===== config.mk =====
export PLATFORM = ihp-sg13g2
export DESIGN_NAME = alu_op_sequencer
export DESIGN_NICKNAME = d
export VERILOG_FILES = /design/src/rtl/alu_op_sequencer.sv
export SDC_FILE = /design/constraint.sdc
export NUM_CORES = 1
export LEC_CHECK = 0
export ABC_AREA = 0
export BUFFER_PORTS_ARGS = -buffer_cell sg13g2_buf_2
export CAP_MARGIN = 20
export CORE_MARGIN = 22
export CORE_UTILIZATION = 54
export CTS_CLUSTER_DIAMETER = 40
export DETAILED_ROUTE_END_ITERATION = 6
export PLACE_DENSITY_LB_ADDON = 0.25
export SLEW_MARGIN = 20
export SYNTH_ARGS = -nofsm -noshare
export SYNTH_HDL_FRONTEND = slang
export SYNTH_SLANG_ARGS = --single-unit
export TNS_END_PERCENT = 30

===== constraint.sdc =====
create_clock -name clk -period 3.55 [get_ports clk]
set_clock_uncertainty 0.2 [all_clocks]
set_input_delay 0.5325 -clock clk [delete_from_list [all_inputs] [get_ports clk]]
set_output_delay 0.5325 -clock clk [all_outputs]
set_load 0.01 [all_outputs]

===== src/rtl/alu_op_sequencer.sv =====
`default_nettype none
// ============================================================================
//  Module      : alu_op_sequencer
//  Description : Initiator side of the ALU enable/done handshake. Takes one
//                operation per valid/ready request and drives the multi-cycle
//                ALU. It captures result, flags and HI/LO when the ALU
//                reports done, then presents a response to the consumer.
//  Options     : ALU_TIMEOUT_EN - aborts a WAIT that exceeds TIMEOUT_CYCLES
//  Revision    : 1.0  initial release
// ============================================================================
module alu_op_sequencer #(
    parameter int TIMEOUT_CYCLES = 64
) (
    input  logic        clk,
    input  logic        rst,
    // request channel
    input  logic        req_valid,
    output logic        req_ready,
    input  logic [3:0]  req_op,
    input  logic [31:0] req_a,
    input  logic [31:0] req_b,
    // response channel
    output logic        rsp_valid,
    input  logic        rsp_ready,
    output logic [31:0] rsp_result,
    output logic        rsp_zero,
    output logic        rsp_overflow,
    output logic        rsp_err,
    // architectural HI/LO
    output logic [31:0] hi_q,
    output logic [31:0] lo_q,
    // ALU side
    output logic        alu_en,
    output logic [3:0]  alu_control,
    output logic [31:0] alu_srcA,
    output logic [31:0] alu_srcB,
    input  logic [31:0] alu_result,
    input  logic [31:0] alu_hi,
    input  logic [31:0] alu_lo,
    input  logic        alu_overflow,
    input  logic        alu_zero,
    input  logic        alu_done
);

    localparam logic [3:0] OP_MULT = 4'd8;
    localparam logic [3:0] OP_DIV  = 4'd9;
    localparam logic [3:0] OP_LAST = 4'd9;

    typedef enum logic [1:0] {
        S_IDLE = 2'd0,
        S_WAIT = 2'd1,
        S_RESP = 2'd2
    } state_t;

    state_t state;
    state_t next_state;

    logic accept;
    logic op_illegal;
    logic done_hit;
    logic timeout_hit;

    // An op is rejected up front when it is undefined or a divide by zero;
    // such ops never reach the ALU.
    assign accept     = (state == S_IDLE) && req_valid;
    assign op_illegal = (req_op > OP_LAST) || ((req_op == OP_DIV) && (req_b == 32'd0));
    assign done_hit   = (state == S_WAIT) && alu_en && alu_done;

`ifdef ALU_TIMEOUT_EN
    localparam int CNT_W = $clog2(TIMEOUT_CYCLES + 1);

    logic [CNT_W-1:0] wait_cnt;

    // Abort once TIMEOUT_CYCLES WAIT cycles have elapsed without done;
    // a done on the limiting edge takes priority.
    assign timeout_hit = (state == S_WAIT) && !alu_done &&
                         (wait_cnt == CNT_W'(TIMEOUT_CYCLES - 1));

    // WAIT cycle counter, restarted on every accepted request
    always_ff @(posedge clk) begin
        if (rst) begin
            wait_cnt <= '0;
        end else if (accept) begin
            wait_cnt <= '0;
        end else if ((state == S_WAIT) && (wait_cnt != CNT_W'(TIMEOUT_CYCLES))) begin
            wait_cnt <= wait_cnt + CNT_W'(1);
        end
    end
`else
    logic unused_timeout_cfg;

    assign timeout_hit        = 1'b0;
    assign unused_timeout_cfg = (TIMEOUT_CYCLES != 0);
`endif

    // State register
    always_ff @(posedge clk) begin
        if (rst) begin
            state <= S_IDLE;
        end else begin
            state <= next_state;
        end
    end

    // Next-state and handshake outputs
    always_comb begin
        next_state = state;
        req_ready  = 1'b0;
        rsp_valid  = 1'b0;
        case (state)
            S_IDLE: begin
                req_ready = 1'b1;
                if (req_valid) begin
                    next_state = op_illegal ? S_RESP : S_WAIT;
                end
            end
            S_WAIT: begin
                if (done_hit || timeout_hit) begin
                    next_state = S_RESP;
                end
            end
            S_RESP: begin
                rsp_valid = 1'b1;
                if (rsp_ready) begin
                    next_state = S_IDLE;
                end
            end
            default: begin
                next_state = S_IDLE;
            end
        endcase
    end

    // Operand capture, ALU enable, response capture and HI/LO update
    always_ff @(posedge clk) begin
        if (rst) begin
            alu_en       <= 1'b0;
            alu_control  <= 4'd0;
            alu_srcA     <= 32'd0;
            alu_srcB     <= 32'd0;
            rsp_result   <= 32'd0;
            rsp_zero     <= 1'b0;
            rsp_overflow <= 1'b0;
            rsp_err      <= 1'b0;
            hi_q         <= 32'd0;
            lo_q         <= 32'd0;
        end else begin
            if (accept) begin
                alu_control  <= req_op;
                alu_srcA     <= req_a;
                alu_srcB     <= req_b;
                alu_en       <= !op_illegal;
                rsp_result   <= 32'd0;
                rsp_zero     <= 1'b0;
                rsp_overflow <= 1'b0;
                rsp_err      <= op_illegal;
            end
            if (done_hit) begin
                alu_en       <= 1'b0;
                rsp_result   <= alu_result;
                rsp_zero     <= alu_zero;
                rsp_overflow <= alu_overflow;
                if ((alu_control == OP_MULT) || (alu_control == OP_DIV)) begin
                    hi_q <= alu_hi;
                    lo_q <= alu_lo;
                end
            end else if (timeout_hit) begin
                alu_en     <= 1'b0;
                rsp_result <= 32'd0;
                rsp_err    <= 1'b1;
            end
        end
    end

endmodule
`default_nettype wire

Word level (Yosys, flattened, before mapping)
Index checks and enable logic that the tools add are counted.
- register bits: 170
- input port bits: 171
- output and inout port bits: 170
- logic and storage cells: 45
- $lt $le $gt $ge: 1
- eq/ne operators: 8
- multiplexer cells: 12
- reductions and logical operators: 13
- operators with widths (operator ; count):
    $mux 32 ; 2
    $logic_not 32->1 ; 1
    $eq 4x4->1 const B ; 3
    $mux 2 ; 4
    $ne 2x2->1 const B ; 3
    $pmux 2 s3 ; 1
    $mux 1 ; 5
    $gt 4x4->1 const B ; 1
    $logic_and 1x1->1 ; 4
    $reduce_and 3->1 ; 1
    $eq 2x1->1 const B ; 1
    $eq 2x2->1 const B ; 1
    $logic_not 2->1 ; 1
    $logic_or 1x1->1 ; 2
    $reduce_and 2->1 ; 1
    $reduce_bool 2->1 ; 1
    $reduce_or 2->1 ; 1
    $logic_not 1->1 ; 1

Depth between registers and ports, before layout
Gate-level depths: netlist (run 1).
- word-level depth: 6
- depth in mapped cells: 8
- gate-level depth less buffers: 4

Worst setup path after synthesis (run 1)
OpenSTA, ideal clock, no wires.
- kind: input -> register
- from: input port alu_done
- to: register hi_q[10]
- arrival time: 1.170 ns
- data required time: 3.222 ns
- setup slack: 2.052 ns
- stages: 7
- path buffers: 3
- path through: and2_1 -> buf_4 -> and4_2 -> buf_16 -> buf_16 -> nand2_2 -> a21oi_2
- longest elaborated chain between the ends: 2
- ends and longest elaborated chain (what ; line ; text):
    start: declaration ; 42 ; input logic alu_done
    $logic_and 1x1->1 ; 67 ; assign done_hit = (state == S_WAIT) && alu_en && alu_done;
    $reduce_and 2->1 (no source line) ; -- ;
    end signal: assignment ; 164 ; hi_q <= alu_hi;
    end: declaration ; 30 ; output logic [31:0] hi_q,
Every way passes these cells.
A chain may end at the register's enable or synchronous reset.

Worst setup path in the final report (run 1)
- from: register state[1]
- to: register alu_srcA[20]
- longest elaborated chain between the ends: 2
- ends and longest elaborated chain (what ; line ; text):
    start: declaration ; 55 ; state_t state;
    start signal: assignment ; 101 ; state <= next_state;
    $logic_not 2->1 ; 65 ; assign accept = (state == S_IDLE) && req_valid;
    $logic_and 1x1->1 ; 65 ;
    end signal: assignment ; 150 ; alu_srcA <= req_a;
    end: declaration ; 35 ; output logic [31:0] alu_srcA,
Every way passes these cells.

==> results of run 1 <==
## final timing paths
check	end	slack, ps
worst max register to register	alu_srcA[20]	1780
worst min-delay path	alu_srcA[21]	90
worst min register to register	alu_srcA[21]	90
worst max-delay path	alu_srcA[20]	1780
## metrics by stage
step           cells  setup WS (ps)
4_1_cts         1329           1750
6_report        1329           1780
5_1_grt         1329           1650
2_1_floorplan    910           2050
3_5_place_dp    1270           1470
3_3_place_gp    1270           1500
## sequential cells by signal, indices dropped and copies added (netlist names)
signal,cells
rsp_overflow,1
alu_control,4
lo_q,32
alu_srcB,32
rsp_result,32
hi_q,32
alu_en,1
rsp_zero,1
alu_srcA,32
state,2
rsp_err,1
## layer usage
| metal | vias up | wire (um) | share of wire | track usage |
|---|---|---|---|---|
| Metal5 | - | 0 | 0 | 0 |
| Metal4 | 0 | 1170 | 0.033 | 0.00156 |
| Metal3 | 137 | 16300 | 0.46 | 0.173 |
| Metal2 | 3069 | 18300 | 0.51 | 0.267 |
| Metal1 | 3603 | - | - | - |
## logic make-up (layout without fill, tap and decap cells)
| logic type | count (synthesis) | in the layout | share of synthesized area |
|---|---|---|---|
| compound gates | 176 | 176 | 0.136 |
| flops | 170 | 170 | 0.572 |
| simple gates | 331 | 331 | 0.202 |
| buf+inv | 63 | 482 | 0.0891 |
| other cells | 1 | 170 | 0.000498 |
## cells in the final DEF, fill, tap and decap left out, types with 4 or more instances in the layout
| cell type | netlist | routed |
|---|---|---|
| a21oi_1 | 76 | 76 |
| a21oi_2 | 60 | 60 |
| a22oi_1 | 36 | 36 |
| and2_1 | 5 | 5 |
| buf_1 | 18 | 78 |
| buf_16 | 14 | 16 |
| buf_2 | 5 | 341 |
| buf_8 | 16 | 33 |
| dfrbpq_1 | 170 | 170 |
| inv_1 | 4 | 14 |
| nand2_1 | 148 | 148 |
| nand2_2 | 120 | 120 |
| nor2_1 | 37 | 37 |
| nor4_1 | 6 | 6 |
| o21ai_1 | 4 | 4 |
| tiehi | 1 | 170 |
## worst register-to-register path: cells and delay by family, from the launching register on
family / cells / stage delay [ps]
buf+inv: 4 / 690
compound gates: 1 / 80
simple gates: 3 / 440
flops: 1 / 240
## power by group through the flow
stage,logic (mW),clock network (mW),registers [mW]
after detailed placement,0.309,0,2.72
final,0.314,1.97,2.70
after global placement,0.304,0,2.72
after CTS,0.311,1.98,2.70
after global routing,0.346,2.07,2.70
after floorplan,0.167,0,2.73
## layout make-up
type,instances,area (um^2),area share
Tie cell,170,1230,0.0625
Sequential cell,170,8330,0.422
Inverter,4,21.8,0.00110
Clock buffer,49,1500,0.0762
Clock inverter,10,54.4,0.00276
Multi-Input combinational cell,507,4930,0.250
Timing Repair Buffer,419,3660,0.185
==> impl_metrics.py, run 1 <==
metrics = {
    "placement": {
        "post_dp_cell_area_um2": 18200,
        "detailedPlacementHpwl_um": 29500,
        "numPortBuffers": 340,
        "gp_congestion": 0.595,
    },
    "logic_synthesis": {
        "ys_types": 26,
        "synth_common_cells": "dfrbpq_1 (170), nand2_1 (148), nand2_2 (120)",
        "yosysMostFrequentCell": "dfrbpq_1",
        "syn_area_um2": 14600,
        "syn-instance-count": 741,
        "ys_seq_area_frac": 0.572,
        "synth_top_area_cell": "dfrbpq_1",
        "ys_top_cells_by_area": "dfrbpq_1 (57%), nand2_2 (9.0%), nand2_1 (7.4%), a21oi_2 (6.0%), a21oi_1 (4.7%)",
        "ys_dominant_reg_cell": "dfrbpq_1",
        "ys_warn_count": 1,
        "synth_seq_cells": 170,
        "avgSynthCellArea_um2": 19.7,
        "netlist.area_leader.share": 0.572,
    },
    "job": {
        "maxCapViolations": 0,
    },
    "timing": {
        "finalCritPeriodShare": 0.498,
        "slew_headroom": 0.874,
        "fin_crit_ps": 1770,
        "slew_viol_final": 0,
        "drv_fanout": 1,
        "whs_ps": 93.2,
        "fin_tns_setup_ps": 0,
        "rsz0062_at_grt": "no",
        "hold_viol_final": 0,
        "finalSetupViolCount": 0,
        "worstMarginPinSlew_ps": 316,
        "max_freq_ghz": 0.566,
    },
    "hold_path": {
        "hold_path_class": "reg -> reg",
        "min_from": "alu_srcA[21]",
        "whs_path_depth": 2,
    },
    "clock_network": {
        "clk_pin_slew_ps": 30,
        "cts_buffers": 49,
        "hold_buffers": 0,
        "clock_latency_ps": 370,
        "root_buffer": "buf_8",
        "cts_setup_buffers": 0,
        "cts_tree": "built",
        "cts-resized-gates": 0,
        "htree_levels": 5,
        "clock-sinks": 170,
        "ctsLongestPathBuffers": 3,
    },
    "layout": {
        "fillers": 1161,
        "fin_area_um2": 19700,
        "nets": 1492,
        "drive_gt1_frac": 0.433,
        "utilization": 0.742,
        "antenna_cells": 0,
        "syn_to_final_growth_pct": 35.5,
    },
    "outcome": {
        "violations": "max-fanout violations",
        "status": "complete, but fails checks",
    },
    "die": {
        "dieWidth_um": 208,
        "core_area_um2": 26600,
        "initial_core_util": 0.547,
        "n_tap_cell": 0,
        "ios": 341,
        "fp.dieArea_um2": 43400,
        "die_y_um": 208,
        "core.rowCount": 43,
    },
    "pwr": {
        "p_int_mw": 4.15,
        "ir_drop_mv": 6.65,
        "switching_share": 0.168,
        "pwr-share-clk": 0.396,
        "seqPwrFrac": 0.542,
        "power_switching_mw": 0.839,
        "pwr_density_cell_nw_per_um2": 253,
        "leakage_nw": 569,
        "power_frac_comb": 0.063,
        "total_power_mw": 4.99,
    },
    "worst_setup_path": {
        "worstRegToRegCells": 8,
        "slowest_stage": "dfrbpq_1",
        "cp-end-kind": "register",
        "path_cells": "nor2_2, and2_1, buf_1, buf_1, buf_1, buf_1, nand2_1, a21oi_1",
        "reg2reg_from": "state[1]",
        "worstPathRequired_ps": 3590,
        "crit_path_frequent_cell": "buf_1",
        "cp-start-kind": "register",
        "critPathMaxFanout": 8,
        "path_depth": 8,
        "arrival_ps": 1810,
        "crit_start": "state[1]",
        "path_delay_family": "buffers and inverters",
        "critPathMaxStageDelay_ps": 240,
        "worst-path-buf-inv": 4,
        "critPathKind": "reg -> reg",
    },
    "route": {
        "firstDrtPassIters": 4,
        "via_per_inst": 5.12,
        "routed_wl_um": 35800,
        "final_antenna_net_count": 0,
        "drc_errors": 0,
        "wl_per_cell_um": 26.9,
        "vias": 6809,
        "drt-initial-drc-count": 254,
    },
    "grt": {
        "grt_pass1_wl_um": 51800,
        "groute.usage.overall": 0.108,
        "antenna_found_initial": 0,
        "first_global_vias": 7202,
        "grt_overflow": 0,
        "grt_max_degree": 17,
    },
}
Note: power is estimated with default switching activity, not from simulation.
==> run 2: changes to the inputs <==
--- a/config.mk
+++ b/config.mk
@@ -9,7 +9,7 @@
 export BUFFER_PORTS_ARGS = -buffer_cell sg13g2_buf_2
 export CAP_MARGIN = 20
 export CORE_MARGIN = 22
-export CORE_UTILIZATION = 54
+export CORE_UTILIZATION = 45
 export CTS_CLUSTER_DIAMETER = 40
 export DETAILED_ROUTE_END_ITERATION = 6
 export PLACE_DENSITY_LB_ADDON = 0.25
==> constraint.sdc (replaced) <==
create_clock -name clk -period 1.6 [get_ports clk]
set_clock_uncertainty 0.2 [all_clocks]
set_input_delay 0.24 -clock clk [delete_from_list [all_inputs] [get_ports clk]]
set_output_delay 0.24 -clock clk [all_outputs]
set_load 0.01 [all_outputs]
==> run 2 against run 1 <==
The flow still finishes with violations (max-fanout violations). Routed wire length rose by 20%. Flip-flop and latch count stayed put. Largest power group unchanged. Sequential share of layout area fell by 5.8 points. Non-clock buffer count up 192. Total power increased by 130%.
==> impl_metrics.py, run 2 (synthesized netlist as in run 1, its figures left out) <==
metrics = {
    "outcome": {
        "status": "complete, but fails checks",
        "violations": "max-fanout violations",
    },
    "layout": {
        "nets": 1684,
        "antenna_cells": 0,
        "regArea_um2": 8330,
        "multi_input_area_um2": 4940,
        "final_common_cell": "buf_2",
        "syn_to_final_growth_pct": 57.1,
        "drive_gt1_frac": 0.401,
        "fillers": 1308,
        "layout_common_cells": "buf_2 (363), dlygate4sd3_1 (172), tiehi (170), dfrbpq_1 (169), nand2_1 (147)",
    },
    "route": {
        "routed_wl_um": 42900,
        "firstDrtPassIters": 5,
        "final_antenna_net_count": 0,
        "wl_per_cell_um": 28.2,
        "drt-initial-drc-count": 425,
        "vias": 7858,
        "drc_errors": 0,
        "via_per_inst": 5.17,
    },
    "pwr": {
        "seqPwrFrac": 0.525,
        "total_power_mw": 11.4,
        "pwr-share-clk": 0.385,
        "leakage_nw": 788,
        "power_switching_mw": 1.97,
        "pwr_density_cell_nw_per_um2": 500,
        "power_frac_comb": 0.090,
        "ir_drop_mv": 9.10,
        "p_int_mw": 9.46,
        "switching_share": 0.172,
    },
    "die": {
        "ios": 341,
        "dieWidth_um": 224,
        "n_tap_cell": 0,
        "initial_core_util": 0.457,
        "core_area_um2": 31900,
        "fp.dieArea_um2": 50100,
        "core.rowCount": 47,
        "die_y_um": 224,
    },
    "worst_setup_path": {
        "critPathMaxFanout": 8,
        "crit_path_frequent_cell": "buf_2",
        "path_cells": "dlygate4sd3_1, buf_2, and2_1, buf_2, buf_2, nand2_1, a21oi_1, dlygate4sd3_1",
        "critPathKind": "in -> reg",
        "worstPathRequired_ps": 1650,
        "cp-end-kind": "register",
        "slowest_stage": "dlygate4sd3_1",
        "arrival_ps": 1610,
        "cp-start-kind": "primary input",
        "critPathMaxStageDelay_ps": 370,
    },
    "clock_network": {
        "cts_tree": "built",
        "clock_latency_ps": 370,
        "cts_buffers": 49,
        "ctsLongestPathBuffers": 3,
        "clk_pin_slew_ps": 30,
        "root_buffer": "buf_8",
        "htree_levels": 5,
        "clock-sinks": 170,
    },
    "placement": {
        "detailedPlacementHpwl_um": 29800,
        "gp_congestion": 0.611,
        "numPortBuffers": 340,
    },
    "grt": {
        "grt_overflow": 0,
        "groute.usage.overall": 0.112,
        "grt_max_degree": 17,
        "grt_pass1_wl_um": 63900,
        "antenna_found_initial": 0,
        "first_global_vias": 8299,
    },
    "timing": {
        "hold_viol_final": 0,
        "fin_tns_setup_ps": 0,
        "max_freq_ghz": 0.641,
        "worstMarginPinSlew_ps": 251,
        "slew_viol_final": 0,
        "finalSetupViolCount": 0,
        "drv_fanout": 1,
        "finalCritPeriodShare": 0.976,
        "fin_crit_ps": 1560,
        "slew_headroom": 0.900,
    },
    "hold_path": {
        "hold_path_class": "reg -> reg",
    },
    "job": {
        "maxCapViolations": 0,
    },
}
## run 2: cell count changes in the layout (fill, tap and decap cells not counted), moves of 4 or more
cell and delta:
buf_2 +22, buf_4 +4, buf_8 +7, dlygate4sd3_1 +172
buf_1 -13
## run 2: final timing paths
path                                  start      endpoint  slack (ps)  depth (start not counted)
worst max register to register     state[0]  alu_srcB[15]          60                          7
worst min-delay path            alu_srcB[4]   alu_srcB[4]          90                          2
worst max-delay path              req_valid  alu_srcB[15]          40                          8
worst min register to register  alu_srcB[4]   alu_srcB[4]          90                          2
## run 2: worst max-delay path, delay by kind of cell
family | cells | cell delay (ps)
buf+inv | 5 | 1120
simple gates | 2 | 180
compound gates | 1 | 70
## run 2: repair_timing
action                                  CTS  global route
endpoints found under the setup margin    0             1
gates resized for setup                   0             3
hold buffers                            172             0
setup buffers                             0             3
hold endpoints to repair                170             0
## run 2: area by class of cell
cell class | instances | share of cell area
Clock buffer | 49 | 0.0658
Clock inverter | 10 | 0.00238
Inverter | 4 | 0.000952
Multi-Input combinational cell | 507 | 0.216
Sequential cell | 170 | 0.364
Tie cell | 170 | 0.0539
Timing Repair Buffer | 611 | 0.297
## run 2: routing by layer
| layer | global-route usage | up-vias | share of wire | routed length [um] |
|---|---|---|---|---|
| Metal1 | - | 3979 | - | - |
| Metal2 | 0.293 | 3644 | 0.54 | 23100 |
| Metal3 | 0.168 | 233 | 0.42 | 18200 |
| Metal4 | 0.00392 | 2 | 0.037 | 1610 |
| Metal5 | 0 | - | 0.00012 | 5 |
## run 2: power by group through the flow
| stage | Clock (mW) | Sequential, mW | Combinational, mW |
|---|---|---|---|
| after detailed placement | 0 | 6.04 | 0.712 |
| after global routing | 4.64 | 6.00 | 1.11 |
| final | 4.40 | 6.00 | 1.03 |
| after global placement | 0 | 6.03 | 0.705 |
| after CTS | 4.44 | 5.99 | 0.983 |
| after floorplan | 0 | 6.06 | 0.370 |
## run 2: metrics by stage
step                instance area (um^2)  instances  worst slack (ps)  hold slack [ps]  utilization
floorplan                          15800        910               395              102            -
global placement                   18500       1287               203             83.2        0.579
detailed placement                 18500       1287               180             88.3        0.579
CTS                                22800       1518              16.2             95.6        0.716
global route                       22900       1521             -4.22              107        0.717
finish                             22900       1521              38.9             94.8        0.717
==> run 3: changes to the inputs <==
--- a/config.mk
+++ b/config.mk
@@ -11,6 +11,7 @@
 export CORE_MARGIN = 22
 export CORE_UTILIZATION = 45
 export CTS_CLUSTER_DIAMETER = 40
+export CTS_CLUSTER_SIZE = 7
 export DETAILED_ROUTE_END_ITERATION = 6
 export PLACE_DENSITY_LB_ADDON = 0.25
 export SLEW_MARGIN = 20
==> constraint.sdc (replaced) <==
create_clock -name clk -period 1.6 [get_ports clk]
set_clock_uncertainty 0.2 [all_clocks]
set_input_delay 0.08 -clock clk [delete_from_list [all_inputs] [get_ports clk]]
set_output_delay 0.08 -clock clk [all_outputs]
set_load 0.01 [all_outputs]
==> run 3 against run 2 <==
Sequential power about the same. Core utilization grew 0.15 points. Combinational power barely moved. Clock-buffer cell count unchanged. First-iteration DRC count fell by 22%. Critical endpoint is now rsp_result[31]. Hold slack got worse by 43 ps. The run still ends with max-fanout violations unresolved. Global-route usage decreased by 0.054 points. Maximum frequency increased by 4.1%.
==> impl_metrics.py, run 3 (synthesized netlist as in run 1, its figures left out) <==
metrics = {
    "route": {
        "vias": 7887,
        "drc_errors": 0,
        "top_layer_used": "Metal4",
        "wl_metal4_um": 1570,
        "wl_per_cell_um": 27.8,
        "drt-initial-drc-count": 331,
        "firstDrtPassIters": 4,
        "metal2Wirelength_um": 22600,
        "final_antenna_net_count": 0,
        "via_per_inst": 5.16,
        "routed_wl_um": 42500,
        "route.metal3.wl_um": 18400,
    },
    "grt": {
        "first_global_vias": 8462,
        "groute.usage.overall": 0.112,
        "grt_max_degree": 17,
        "grt_overflow": 0,
        "grt_pass1_wl_um": 64200,
        "antenna_found_initial": 0,
    },
    "placement": {
        "dp.cells": 1286,
        "gp_congestion": 0.614,
        "detailedPlacementHpwl_um": 29600,
        "numPortBuffers": 340,
    },
    "clock_network": {
        "cts_buffers": 49,
        "cts_tree": "built",
        "clock_latency_ps": 370,
        "htree_levels": 5,
        "ctsLongestPathBuffers": 3,
        "clock-sinks": 170,
        "root_buffer": "buf_8",
        "clk_pin_slew_ps": 30,
    },
    "die": {
        "fp.dieArea_um2": 50100,
        "initial_core_util": 0.457,
        "core.rowCount": 47,
        "core_area_um2": 31900,
        "n_tap_cell": 0,
        "die_y_um": 224,
        "ios": 341,
        "dieWidth_um": 224,
    },
    "layout": {
        "fin_cells": 1529,
        "syn_to_final_growth_pct": 57.4,
        "antenna_cells": 0,
        "layout_common_cells": "buf_2 (358), dlygate4sd3_1 (182), tiehi (170), dfrbpq_1 (168), nand2_1 (148)",
        "drive_gt1_frac": 0.392,
        "nets": 1692,
        "final_common_cell": "buf_2",
        "utilization": 0.719,
    },
    "pwr": {
        "pwr_density_cell_nw_per_um2": 498,
        "leakage_nw": 775,
        "ir_drop_mv": 6.32,
    },
    "timing": {
        "finalCritPeriodShare": 0.937,
        "max_freq_ghz": 0.667,
        "fin_tns_setup_ps": 0,
        "finalSetupViolCount": 0,
        "hold_viol_final": 0,
        "worstMarginPinSlew_ps": 254,
        "whs_ps": 52.0,
        "drv_fanout": 1,
        "rsz0062_at_grt": "no",
        "fin_crit_ps": 1500,
        "slew_viol_final": 0,
        "slew_headroom": 0.899,
    },
    "worst_setup_path": {
        "critPathKind": "reg -> reg",
        "worstPathRequired_ps": 1640,
        "cp-start-kind": "register",
        "cp-end-kind": "register",
        "critPathMaxFanout": 8,
        "arrival_ps": 1540,
    },
    "job": {
        "maxCapViolations": 0,
    },
    "outcome": {
        "status": "complete, but fails checks",
        "violations": "max-fanout violations",
    },
    "hold_path": {
        "hold_path_class": "in -> reg",
    },
}
run 3: cell types whose count changed in the layout (fill, tap and decap cells not counted), sizes merged:
cell,delta
buf,-2
dlygate4sd3,+10
run 3: worst max-delay path, stage by stage (launching register included):
cell and delay [ps]:
dfrbpq_2 210, buf_1 100, nor2b_2 50, buf_1 70, a22oi_1 70, buf_2 150, a22oi_1 80, dlygate4sd3_1 400
nor2_1 50
run 3: metrics by stage:
step	setup WS [ps]	instance area, um^2	total power, mW
floorplan	420	15800	6.43
global placement	176	18400	6.74
detailed placement	163	18400	6.75
CTS	19.4	22900	11.4
global route	5.95	22900	11.8
finish	101	22900	11.4
run 3: worst paths after layout:
kind	startpoint	to	slack (ps)	cells after the start
setup / recovery	state[1]	rsp_result[31]	100	8
hold / removal	alu_lo[5]	lo_q[5]	50	4
setup reg to reg	state[1]	rsp_result[31]	100	8
hold reg to reg	lo_q[12]	lo_q[12]	100	2
run 3: report_power, final:
| group | internal (mW) | total [mW] | switching [mW] |
|---|---|---|---|
| Combinational | 0.540 | 1.04 | 0.499 |
| Sequential | 5.94 | 6.00 | 0.0536 |
| Clock | 2.98 | 4.39 | 1.40 |
| Total | 9.46 | 11.4 | 1.96 |
run 3: repair_timing:
| item | 4_1_cts | 5_1_grt |
|---|---|---|
| hold buffers | 183 | 0 |
| setup buffers | 0 | 2 |
| hold endpoints to repair | 170 | 0 |
| resized for setup | 0 | 3 |
| endpoints found under the setup margin | 0 | 7 |
run 3: area by class of cell:
type	count	area [um^2]
Clock buffer	49	1500
Clock inverter	10	54.4
Sequential cell	170	8330
Timing Repair Buffer	619	6850
Fill cell	1349	8970
Tie cell	170	1230
Multi-Input combinational cell	507	4930
Inverter	4	21.8
run 3: routing by layer:
metal,up-vias,track usage
Metal3,220,0.172
Metal5,-,0
Metal1,3992,-
Metal4,0,0.00532
Metal2,3675,0.284
